$ cat src/rtl/note_seq_pkg.sv
// Shared types and constants for the note sequencer: FSM states, ROM word
// layout, special frequency codes and a few concert-pitch note values.
package note_seq_pkg;

  localparam int FREQ_W = 16;
  localparam int DUR_W  = 4;
  localparam int WORD_W = FREQ_W + DUR_W;

  localparam logic [FREQ_W-1:0] FREQ_OFF     = 16'd0;
  localparam logic [FREQ_W-1:0] FREQ_SILENCE = 16'd1;

  localparam logic [FREQ_W-1:0] NOTE_C4 = 16'd262;
  localparam logic [FREQ_W-1:0] NOTE_D4 = 16'd294;
  localparam logic [FREQ_W-1:0] NOTE_E4 = 16'd330;
  localparam logic [FREQ_W-1:0] NOTE_A4 = 16'd440;
  localparam logic [FREQ_W-1:0] NOTE_B4 = 16'd494;

  typedef enum logic [2:0] {
    IDLE,
    FETCH,
    PLAY,
    GAP,
    PAUSE
  } state_t;

  typedef struct packed {
    logic [FREQ_W-1:0] freq;
    logic [DUR_W-1:0]  dur;
  } rom_word_t;

  function automatic rom_word_t make_note(input logic [FREQ_W-1:0] f,
                                          input logic [DUR_W-1:0]  d);
    rom_word_t w;
    w.freq = f;
    w.dur  = d;
    return w;
  endfunction

  // States in which the sequencer counts as actively playing a song.
  function automatic logic is_active(input state_t s);
    return (s == FETCH) || (s == PLAY) || (s == GAP);
  endfunction

endpackage

$ cat src/rtl/note_sequencer_song_rom.sv
// Song ROM with combinational read. SONG selects between built-in tunes;
// every address past the last note reads as the end marker (dur == 0).
module song_rom
  import note_seq_pkg::*;
#(
  parameter int ADDR_W = 6,
  parameter int SONG   = 0
) (
  input  logic [ADDR_W-1:0] addr,
  output rom_word_t         word
);

  function automatic rom_word_t song_entry(input int song, input int idx);
    rom_word_t w;
    w = make_note(FREQ_OFF, 4'd0);
    if (song == 0) begin
      case (idx)
        0:       w = make_note(NOTE_A4, 4'd2);
        1:       w = make_note(NOTE_B4, 4'd1);
        default: w = make_note(FREQ_OFF, 4'd0);
      endcase
    end else begin
      // Exercises both rest codes; sized so a 4-entry ROM has no end marker.
      case (idx)
        0:       w = make_note(NOTE_C4, 4'd1);
        1:       w = make_note(FREQ_OFF, 4'd1);
        2:       w = make_note(NOTE_E4, 4'd2);
        3:       w = make_note(FREQ_SILENCE, 4'd1);
        4:       w = make_note(NOTE_D4, 4'd2);
        default: w = make_note(FREQ_OFF, 4'd0);
      endcase
    end
    return w;
  endfunction

  rom_word_t rom_tbl [2**ADDR_W];

  genvar gi;
  generate
    for (gi = 0; gi < 2**ADDR_W; gi++) begin : g_rom
      assign rom_tbl[gi] = song_entry(SONG, gi);
    end
  endgenerate

  assign word = rom_tbl[addr];

endmodule

$ cat src/rtl/note_sequencer.sv
// Plays a song from ROM one note per duration of beats, with a play/pause
// pushbutton, optional inter-note gap and optional looping.
module note_sequencer
  import note_seq_pkg::*;
#(
  parameter int ADDR_W = 6,
  parameter bit LOOP   = 1'b1,
  parameter bit GAP_EN = 1'b1,
  parameter int SONG   = 0
) (
  input  logic              clk,
  input  logic              rst_n,
  input  logic              boton,
  input  logic              tick,
  output logic [FREQ_W-1:0] freq_out,
  output logic [ADDR_W-1:0] note_idx,
  output logic              playing,
  output logic              note_strobe,
  output logic              song_end
);

  logic sync1_reg, sync2_reg, sync3_reg;
  logic toggle;

  state_t            state_reg, state_next;
  state_t            ret_reg, ret_next;
  logic [DUR_W-1:0]  beats_reg, beats_next;
  logic [FREQ_W-1:0] freq_lat_reg, freq_lat_next;
  logic [ADDR_W-1:0] idx_next;

  logic [FREQ_W-1:0] freq_next;
  logic              playing_next, strobe_next, end_next;

  rom_word_t rom_word;
  logic      beat, advance, idx_at_max, end_marker;

  song_rom #(
    .ADDR_W(ADDR_W),
    .SONG  (SONG)
  ) u_rom (
    .addr(note_idx),
    .word(rom_word)
  );

  // Two flops resynchronise the pin; the third holds the previous level.
  always_ff @(posedge clk or negedge rst_n) begin
    if (!rst_n) begin
      sync1_reg <= 1'b0;
      sync2_reg <= 1'b0;
      sync3_reg <= 1'b0;
    end else begin
      sync1_reg <= boton;
      sync2_reg <= sync1_reg;
      sync3_reg <= sync2_reg;
    end
  end

  assign toggle     = sync2_reg & ~sync3_reg;
  assign beat       = tick & ~toggle;
  assign idx_at_max = &note_idx;
  assign end_marker = (rom_word.dur == '0);
  assign advance    = beat && ((state_reg == PLAY && beats_reg == DUR_W'(1) && !GAP_EN)
                               || state_reg == GAP);

  always_ff @(posedge clk or negedge rst_n) begin
    if (!rst_n) begin
      state_reg <= IDLE;
      ret_reg   <= IDLE;
    end else begin
      state_reg <= state_next;
      ret_reg   <= ret_next;
    end
  end

  always_comb begin
    state_next    = state_reg;
    ret_next      = ret_reg;
    beats_next    = beats_reg;
    idx_next      = note_idx;
    freq_lat_next = freq_lat_reg;
    case (state_reg)
      IDLE: begin
        if (toggle) begin
          idx_next   = '0;
          state_next = FETCH;
        end
      end
      FETCH: begin
        if (!end_marker) begin
          freq_lat_next = rom_word.freq;
          beats_next    = rom_word.dur;
          state_next    = PLAY;
        end else if (LOOP && note_idx != '0) begin
          idx_next = '0;
        end else begin
          state_next = IDLE;
        end
      end
      PLAY: begin
        if (toggle) begin
          ret_next   = PLAY;
          state_next = PAUSE;
        end else if (beat) begin
          beats_next = beats_reg - DUR_W'(1);
          if (beats_reg == DUR_W'(1) && GAP_EN) state_next = GAP;
        end
      end
      GAP: begin
        if (toggle) begin
          ret_next   = GAP;
          state_next = PAUSE;
        end
      end
      PAUSE: begin
        if (toggle) state_next = ret_reg;
      end
      default: state_next = IDLE;
    endcase
    // Moving past the last ROM address wraps the index and ends the song.
    if (advance) begin
      idx_next   = note_idx + ADDR_W'(1);
      state_next = (idx_at_max && !LOOP) ? IDLE : FETCH;
    end
  end

  always_comb begin
    freq_next    = freq_out;
    playing_next = is_active(state_next);
    strobe_next  = (state_reg == FETCH) && (state_next == PLAY);
    end_next     = ((state_reg == FETCH) && end_marker) || (advance && idx_at_max);
    case (state_next)
      IDLE:    freq_next = FREQ_OFF;
      FETCH:   freq_next = freq_out;
      PLAY:    freq_next = freq_lat_next;
      GAP:     freq_next = FREQ_SILENCE;
      PAUSE:   freq_next = FREQ_SILENCE;
      default: freq_next = FREQ_OFF;
    endcase
  end

  always_ff @(posedge clk or negedge rst_n) begin
    if (!rst_n) begin
      freq_out     <= FREQ_OFF;
      note_idx     <= '0;
      playing      <= 1'b0;
      note_strobe  <= 1'b0;
      song_end     <= 1'b0;
      beats_reg    <= '0;
      freq_lat_reg <= FREQ_OFF;
    end else begin
      freq_out     <= freq_next;
      note_idx     <= idx_next;
      playing      <= playing_next;
      note_strobe  <= strobe_next;
      song_end     <= end_next;
      beats_reg    <= beats_next;
      freq_lat_reg <= freq_lat_next;
    end
  end

endmodule

$ cat config.mk
export PLATFORM = asap7
export DESIGN_NAME = note_sequencer
export DESIGN_NICKNAME = d
export VERILOG_FILES = /design/src/rtl/note_seq_pkg.sv /design/src/rtl/note_sequencer_song_rom.sv /design/src/rtl/note_sequencer.sv
export SDC_FILE = /design/constraint.sdc
export NUM_CORES = 1
export LEC_CHECK = 0
export BUFFER_PORTS_ARGS = -buffer_cell BUFx2_ASAP7_75t_R
export CORE_ASPECT_RATIO = 0.6
export CORE_UTILIZATION = 54
export CORNER = BC
export CTS_CLUSTER_DIAMETER = 8
export DETAILED_ROUTE_END_ITERATION = 10
export GPL_ROUTABILITY_DRIVEN = 0
export GPL_TIMING_DRIVEN = 1
export PLACE_DENSITY = 0.78
export SYNTH_ARGS = -nofsm -noshare
export SYNTH_HDL_FRONTEND = slang
export SYNTH_HIERARCHICAL = 1
export SYNTH_MINIMUM_KEEP_SIZE = 0
export SYNTH_SLANG_ARGS = --single-unit
$ cat constraint.sdc
# times in ps, capacitances in fF
create_clock -name clk -period 250 [get_ports clk]
set_input_delay 12.5 -clock clk [delete_from_list [all_inputs] [get_ports clk]]
set_output_delay 12.5 -clock clk [all_outputs]
set_load 2 [all_outputs]
==> results of run 1 <==
-- cell type report --
type                       count  area (µm²)
clock buffer                   7       0.758
clock inverter                 1      0.0729
fill                         390        24.1
inverter                      41        1.87
multi-input combinational    148        15.6
sequential                    53        20.1
tap                           48        1.40
tie                           63        2.76
timing repair buffer          61        5.06
-- cell usage after synthesis, types with 6 or more instances --
master	number
OA211x2	15
INVx1	40
BUFx2	21
NOR2x1	9
OA21x2	24
AO21x1	16
AND2x2	6
AO21x2	9
NAND2x1	21
DFFASRHQNx1	53
-- how the worst max path moves through the flow --
stage                 from            to  slack, ps  depth (start not counted)
6_report       note_idx[3]  freq_out[13]       -0.1                          9
5_1_grt        note_idx[5]   note_idx[3]         -6                          9
4_1_cts        note_idx[3]   note_idx[3]        0.4                          9
3_5_place_dp   note_idx[2]   freq_out[9]         -4                          9
3_3_place_gp   note_idx[2]  freq_out[11]         -1                          9
2_1_floorplan  note_idx[1]  freq_out[13]        -13                         10
-- worst max-delay path: cells and delay by family, from the launching register on --
| family | cells | cell delay, ps |
|---|---|---|
| buffers and inverters | 2 | 34 |
| AOI/OAI and AO/OA | 3 | 58 |
| and+or+nand+nor | 4 | 96 |
| DFF | 1 | 46 |
-- routing by layer --
layer  GRT usage  vias up
M3         0.122      222
M1             -     1032
M5        0.0238        0
M4        0.0266       26
M7             0        -
M2         0.206     1467
M6             0        0
-- where the power goes --
part	total, mW	internal (mW)	leakage (nW)	switching (mW)
Sequential	0.515	0.444	5.98	0.0712
Combinational	0.733	0.359	17.5	0.374
Clock	0.172	0.0735	0.625	0.0988
-- logic make-up after synthesis --
logic type,Yosys count,share of synthesized area
and+or+nand+nor,65,0.157
buffers and inverters,74,0.118
other,2,0.00218
AOI/OAI and AO/OA,82,0.223
DFF,53,0.500
-- timing repair --
item                       4_1_cts  5_1_grt
resized for setup                1        2
pin swaps                        3        8
cloned                           1        0
setup buffers                    3        1
hold buffers                     4        1
hold endpoints to repair         1        2
setup endpoints to repair       17       23
==> flow_summary_export.csv, run 1 <==
group,metric,value,unit
sta,rsz0062_at_grt,"true",
place,dp_hpwl,496,µm
sta,max_slew_margin,0.398,
setup_path,crit_chain,"INVx1 > OR5x1 > NOR2x1 > OR4x1 > NAND3x1 > AO32x1 > BUFx6f > OA211x2 > AO21x2",
cts,clk_latency,44,ps
sta,fmax,4.00,GHz
cts,cts_buffers,5,
cells_and_area,drive_gt1_frac,0.377,
route,wl_m2,270,µm
die,rows,24,
logic_synthesis,syn_avg_cell_area,0.146,µm²
logic_synthesis,yosys.area.top_type,"DFFASRHQNx1",
place,port_buffers,28,
setup_path,crit_type,"reg2reg",
cells_and_area,area_delta_synth_final,18.5,%
pwr,ir_worst_vdd,0.00998,V
pwr,power,1.42,mW
setup_path,reg2reg_from,"note_idx[3]",
die,ios,29,
sta,setup_viol_count_final,4,
sta,hold_viol_final,0,
setup_path,arrival,281,ps
cts,path_clk_slew,22,ps
logic_synthesis,synth_ff_type,"DFFASRHQNx1",
global_routing,track_usage,0.0762,
global_routing,grt-ovfl-total,0,
logic_synthesis,synthesis.area,40.2,µm²
sta,worst_pin_slew,193,ps
die,die_x,13.1,µm
run_status,violations,"negative setup slack",
place,post-place-cells,404,
die,start_util,0.561,
setup_path,r2r_cells,9,
setup_path,r2r_end,"freq_out[13]",
cts,cts_tree,"built",
logic_synthesis,yosys.area.top_type_share,0.500,
route,routed.top_layer,"M5",
logic_synthesis,synth_cell_types,37,
sta,hold_slack,4.83,ps
die,fp.dieH,8.68,µm
setup_path,end_kind,"register",
place,place_area,45.7,µm²
sta,slew_viol_final,0,
global_routing,grt_pass1_vias,2411,
setup_path,critPathMaxFanout,19,
setup_path,cp_data_required_time,281,ps
run_status,status,"complete, but fails checks",
die,die-area,114,µm²
cts,htree_levels,2,
pwr,cellPowerDensity,29800,mW/mm²
cells_and_area,nets,377,
route,vias_per_cell,6.51,
job,drv_cap,0,
route,wl_per_cell,1.60,µm
sta,setup_tns,-0.418,ps
global_routing,grt_pass1_wl,1.13,mm
route,drt_iter0_drc,76,
worst_hold_path,hold_path_class,"in2async",
sta,finalCriticalPeriod,250,ps
logic_synthesis,ys_seq_area_frac,0.500,
sta,fin_skew,3.33,ps
setup_path,cpPeakStageDelay,46,ps
logic_synthesis,ys_async_sr_fraction,1.00,
route,drc,0,
logic_synthesis,ys_seq_elements,53,
route,wirelength,675,µm
route,wl_m4,93,µm
die,core_area,71.7,µm²
route,firstDrtPassIters,4,
setup_path,start_kind,"register",
cts,clkSinkCount,53,
logic_synthesis,syn_inst,276,
cells_and_area,fin_cells,422,
setup_path,critPathSlowestCell,"DFFASRHQNx1",
logic_synthesis,synth_area_leaders,"DFFASRHQNx1, OA21x2, NAND2x1",
place,place_ws,-4.13,ps
cells_and_area,final_util,0.664,
pwr,cellLeakagePower,24.1,nW
setup_path,regToRegSetupSlack,-0.1,ps
cells_and_area,fin_area,47.6,µm²
logic_synthesis,yosysWarnings,33,
cells_and_area,num_antenna_cells,0,
global_routing,grt_max_degree,54,
route,antenna_left,0,
cts,cts_buffer_depth,2,
sta,layout_setup_ws,-0.149,ps
cells_and_area,final_cell_mix,"DFFASRHQNx1, TIEHIx1, INVx1, BUFx2",
route,vias,2747,
cts,cts_root_buffer,"BUFx4",
route,wl_m3,290,µm
sta,period_share,1.00,
Note: power is estimated with default switching activity, not from simulation.
==> inputs of run 2 (changes only) <==
--- a/config.mk
+++ b/config.mk
@@ -5,6 +5,7 @@
 export SDC_FILE = /design/constraint.sdc
 export NUM_CORES = 1
 export LEC_CHECK = 0
+export ABC_AREA = 1
 export BUFFER_PORTS_ARGS = -buffer_cell BUFx2_ASAP7_75t_R
 export CORE_ASPECT_RATIO = 0.6
 export CORE_UTILIZATION = 54
==> run 2 against run 1 <==
Net effect: the flow finishes with violations (negative hold slack); clock power down 6%; sequential cell count unchanged; combinational power down 2%; register-to-register slack better by 8 ps; cell count up 6.4%; via count down 3.9%; clock skew down 0.31 ps; routed wire length up 3.6%; sequential power down 3%; critical path type unchanged.
==> flow_summary_export.csv, run 2 <==
group,metric,value,unit
logic_synthesis,synthesis.area,42.6,µm²
sta,slew_viol_final,0,
pwr,power,1.38,mW
cts,htree_levels,2,
global_routing,grtUsagem3,0.141,
place,port_buffers,28,
setup_path,arrival,273,ps
cts,path_clk_slew,21,ps
die,start_util,0.554,
die,die-area,120,µm²
cts,cts_buffer_depth,2,
setup_path,end_kind,"register",
die,ios,29,
global_routing,grt_pass1_wl,1.18,mm
pwr,cellPowerDensity,28100,mW/mm²
sta,setup_viol_count_final,0,
place,place_ws,12.0,ps
cells_and_area,fin_area,49.3,µm²
global_routing,track_usage,0.0776,
route,drt_iter0_drc,84,
global_routing,m4_usage,0.0288,
logic_synthesis,synth_cell_types,30,
logic_synthesis,ys_seq_elements,53,
die,fp.dieH,8.88,µm
logic_synthesis,syn_inst,306,
sta,hold_viol_final,4,
sta,period_share,0.970,
logic_synthesis,synth_area_leaders,"DFFASRHQNx1, INVx1, OAI21x1",
sta,hold_slack,-0.818,ps
logic_synthesis,ys_async_sr_fraction,1.00,
cells_and_area,layout_commonest_cell,"INVx1",
global_routing,grt_busiest_layer,"M2",
cells_and_area,nets,402,
sta,layout_setup_ws,7.55,ps
route,wl_per_cell,1.56,µm
pwr,ir_worst_vdd,0.00651,V
cells_and_area,area_delta_synth_final,15.7,%
setup_path,critPathMaxFanout,16,
pwr,cellLeakagePower,23.8,nW
sta,fin_skew,3.02,ps
cells_and_area,final_cell_mix,"INVx1, DFFASRHQNx1, TIEHIx1, BUFx2, AO21x1",
route,antenna_left,0,
route,firstDrtPassIters,3,
logic_synthesis,yosysMostFrequentCell,"INVx1",
route,drc,0,
place,place_area,48.1,µm²
logic_synthesis,yosys.area.top_type_share,0.472,
cts,clk_latency,44,ps
cts,cts_tree,"built",
setup_path,regToRegSetupSlack,8,ps
setup_path,r2r_end,"freq_out[1]",
route,vias,2639,
logic_synthesis,ys_seq_area_frac,0.472,
die,rows,25,
die,core_area,76.9,µm²
setup_path,crit_type,"reg2reg",
place,dp_hpwl,530,µm
setup_path,reg2reg_from,"note_idx[3]",
global_routing,grt_pass1_vias,2517,
setup_path,start_kind,"register",
global_routing,grt-ovfl-total,0,
cts,cts_buffers,5,
run_status,status,"complete, but fails checks",
logic_synthesis,synth_ff_type,"DFFASRHQNx1",
global_routing,grt_max_degree,54,
cts,clkSinkCount,53,
sta,worst_pin_slew,186,ps
logic_synthesis,yosys.area.top_type,"DFFASRHQNx1",
cts,cts_root_buffer,"BUFx4",
logic_synthesis,synth_common_cells,"INVx1, DFFASRHQNx1, AO21x1, OAI21x1, BUFx2",
sta,setup_tns,0,ps
die,die_x,13.5,µm
worst_hold_path,hold_path_class,"in2async",
global_routing,grtUsagem2,0.196,
setup_path,r2r_cells,12,
cells_and_area,num_antenna_cells,0,
cells_and_area,drive_gt1_frac,0.266,
sta,fmax,4.12,GHz
logic_synthesis,yosysWarnings,33,
run_status,violations,"negative hold slack",
sta,max_slew_margin,0.418,
setup_path,cp_data_required_time,280,ps
logic_synthesis,syn_avg_cell_area,0.139,µm²
route,wirelength,699,µm
job,drv_cap,0,
cts,cts.repair.resized,0,
route,vias_per_cell,5.88,
sta,finalCriticalPeriod,242,ps
==> run 2: cell types whose count changed after synthesis, sizes merged, moves of 10 or more <==
cell and delta:
OA211 -15, INV +32, OAI21 +19, NAND2 +10
NOR2 +12
==> run 2: worst max-delay path by stage <==
stage           startpoint            to  slack [ps]
2_1_floorplan  note_idx[4]  freq_out[10]         -10
3_3_place_gp   note_idx[3]   freq_out[4]          15
3_5_place_dp   note_idx[3]   freq_out[0]          12
4_1_cts        note_idx[3]   freq_out[0]           9
5_1_grt        note_idx[3]   freq_out[0]        -0.9
6_report       note_idx[3]   freq_out[1]           8
==> run 2: layer usage <==
metal	wire, µm	part of all wire
M7	0	0
M2	306	0.44
M5	16	0.023
M6	0	0
M3	321	0.46
M4	55	0.079
==> run 2: layout make-up <==
type | count | area [µm²]
fill | 425 | 27.7
sequential | 53 | 20.1
multi-input combinational | 154 | 16.8
timing repair buffer | 48 | 3.83
inverter | 73 | 3.53
tie | 63 | 2.76
tap | 50 | 1.46
clock buffer | 7 | 0.656
clock inverter | 1 | 0.0875
==> run 2: critical path, cell delays in order (launching register included) <==
cell	delay, ps
DFFASRHQNx1	48
INVx2	15
NOR2x2	11
NAND2x2	12
NOR3x1	17
NOR2x1	15
NAND2x2	11
AOI21x1	11
AOI21x1	18
AOI21x1	16
BUFx6f	25
NAND2x1	13
OAI21x1	7
==> run 2: cell families (layout without fill, tap and decap cells) <==
logic type / Yosys count / in the layout / synth area share
AO/OA/AOI/OAI: 78 / 78 / 0.195
XOR/XNOR: 2 / 2 / 0.00753
buffers and inverters: 97 / 129 / 0.132
flip-flops: 53 / 53 / 0.472
AND/OR/NAND/NOR: 74 / 74 / 0.192
other: 2 / 63 / 0.00205
==> run 2: repair_timing <==
| item | in CTS | in global routing |
|---|---|---|
| endpoints found under the setup margin | 0 | 1 |
| hold buffers | 4 | 1 |
| hold endpoints to repair | 3 | 1 |
| setup buffers | 0 | 1 |
==> run 2: per-stage QoR <==
stage	instances	util
floorplan	367	-
global placement	435	0.625
detailed placement	435	0.625
CTS	447	0.638
global route	449	0.640
finish	449	0.640
==> run 2: power by group <==
part | switching, mW | internal [mW]
Combinational | 0.431 | 0.288
Clock | 0.101 | 0.0612
Sequential | 0.0638 | 0.437
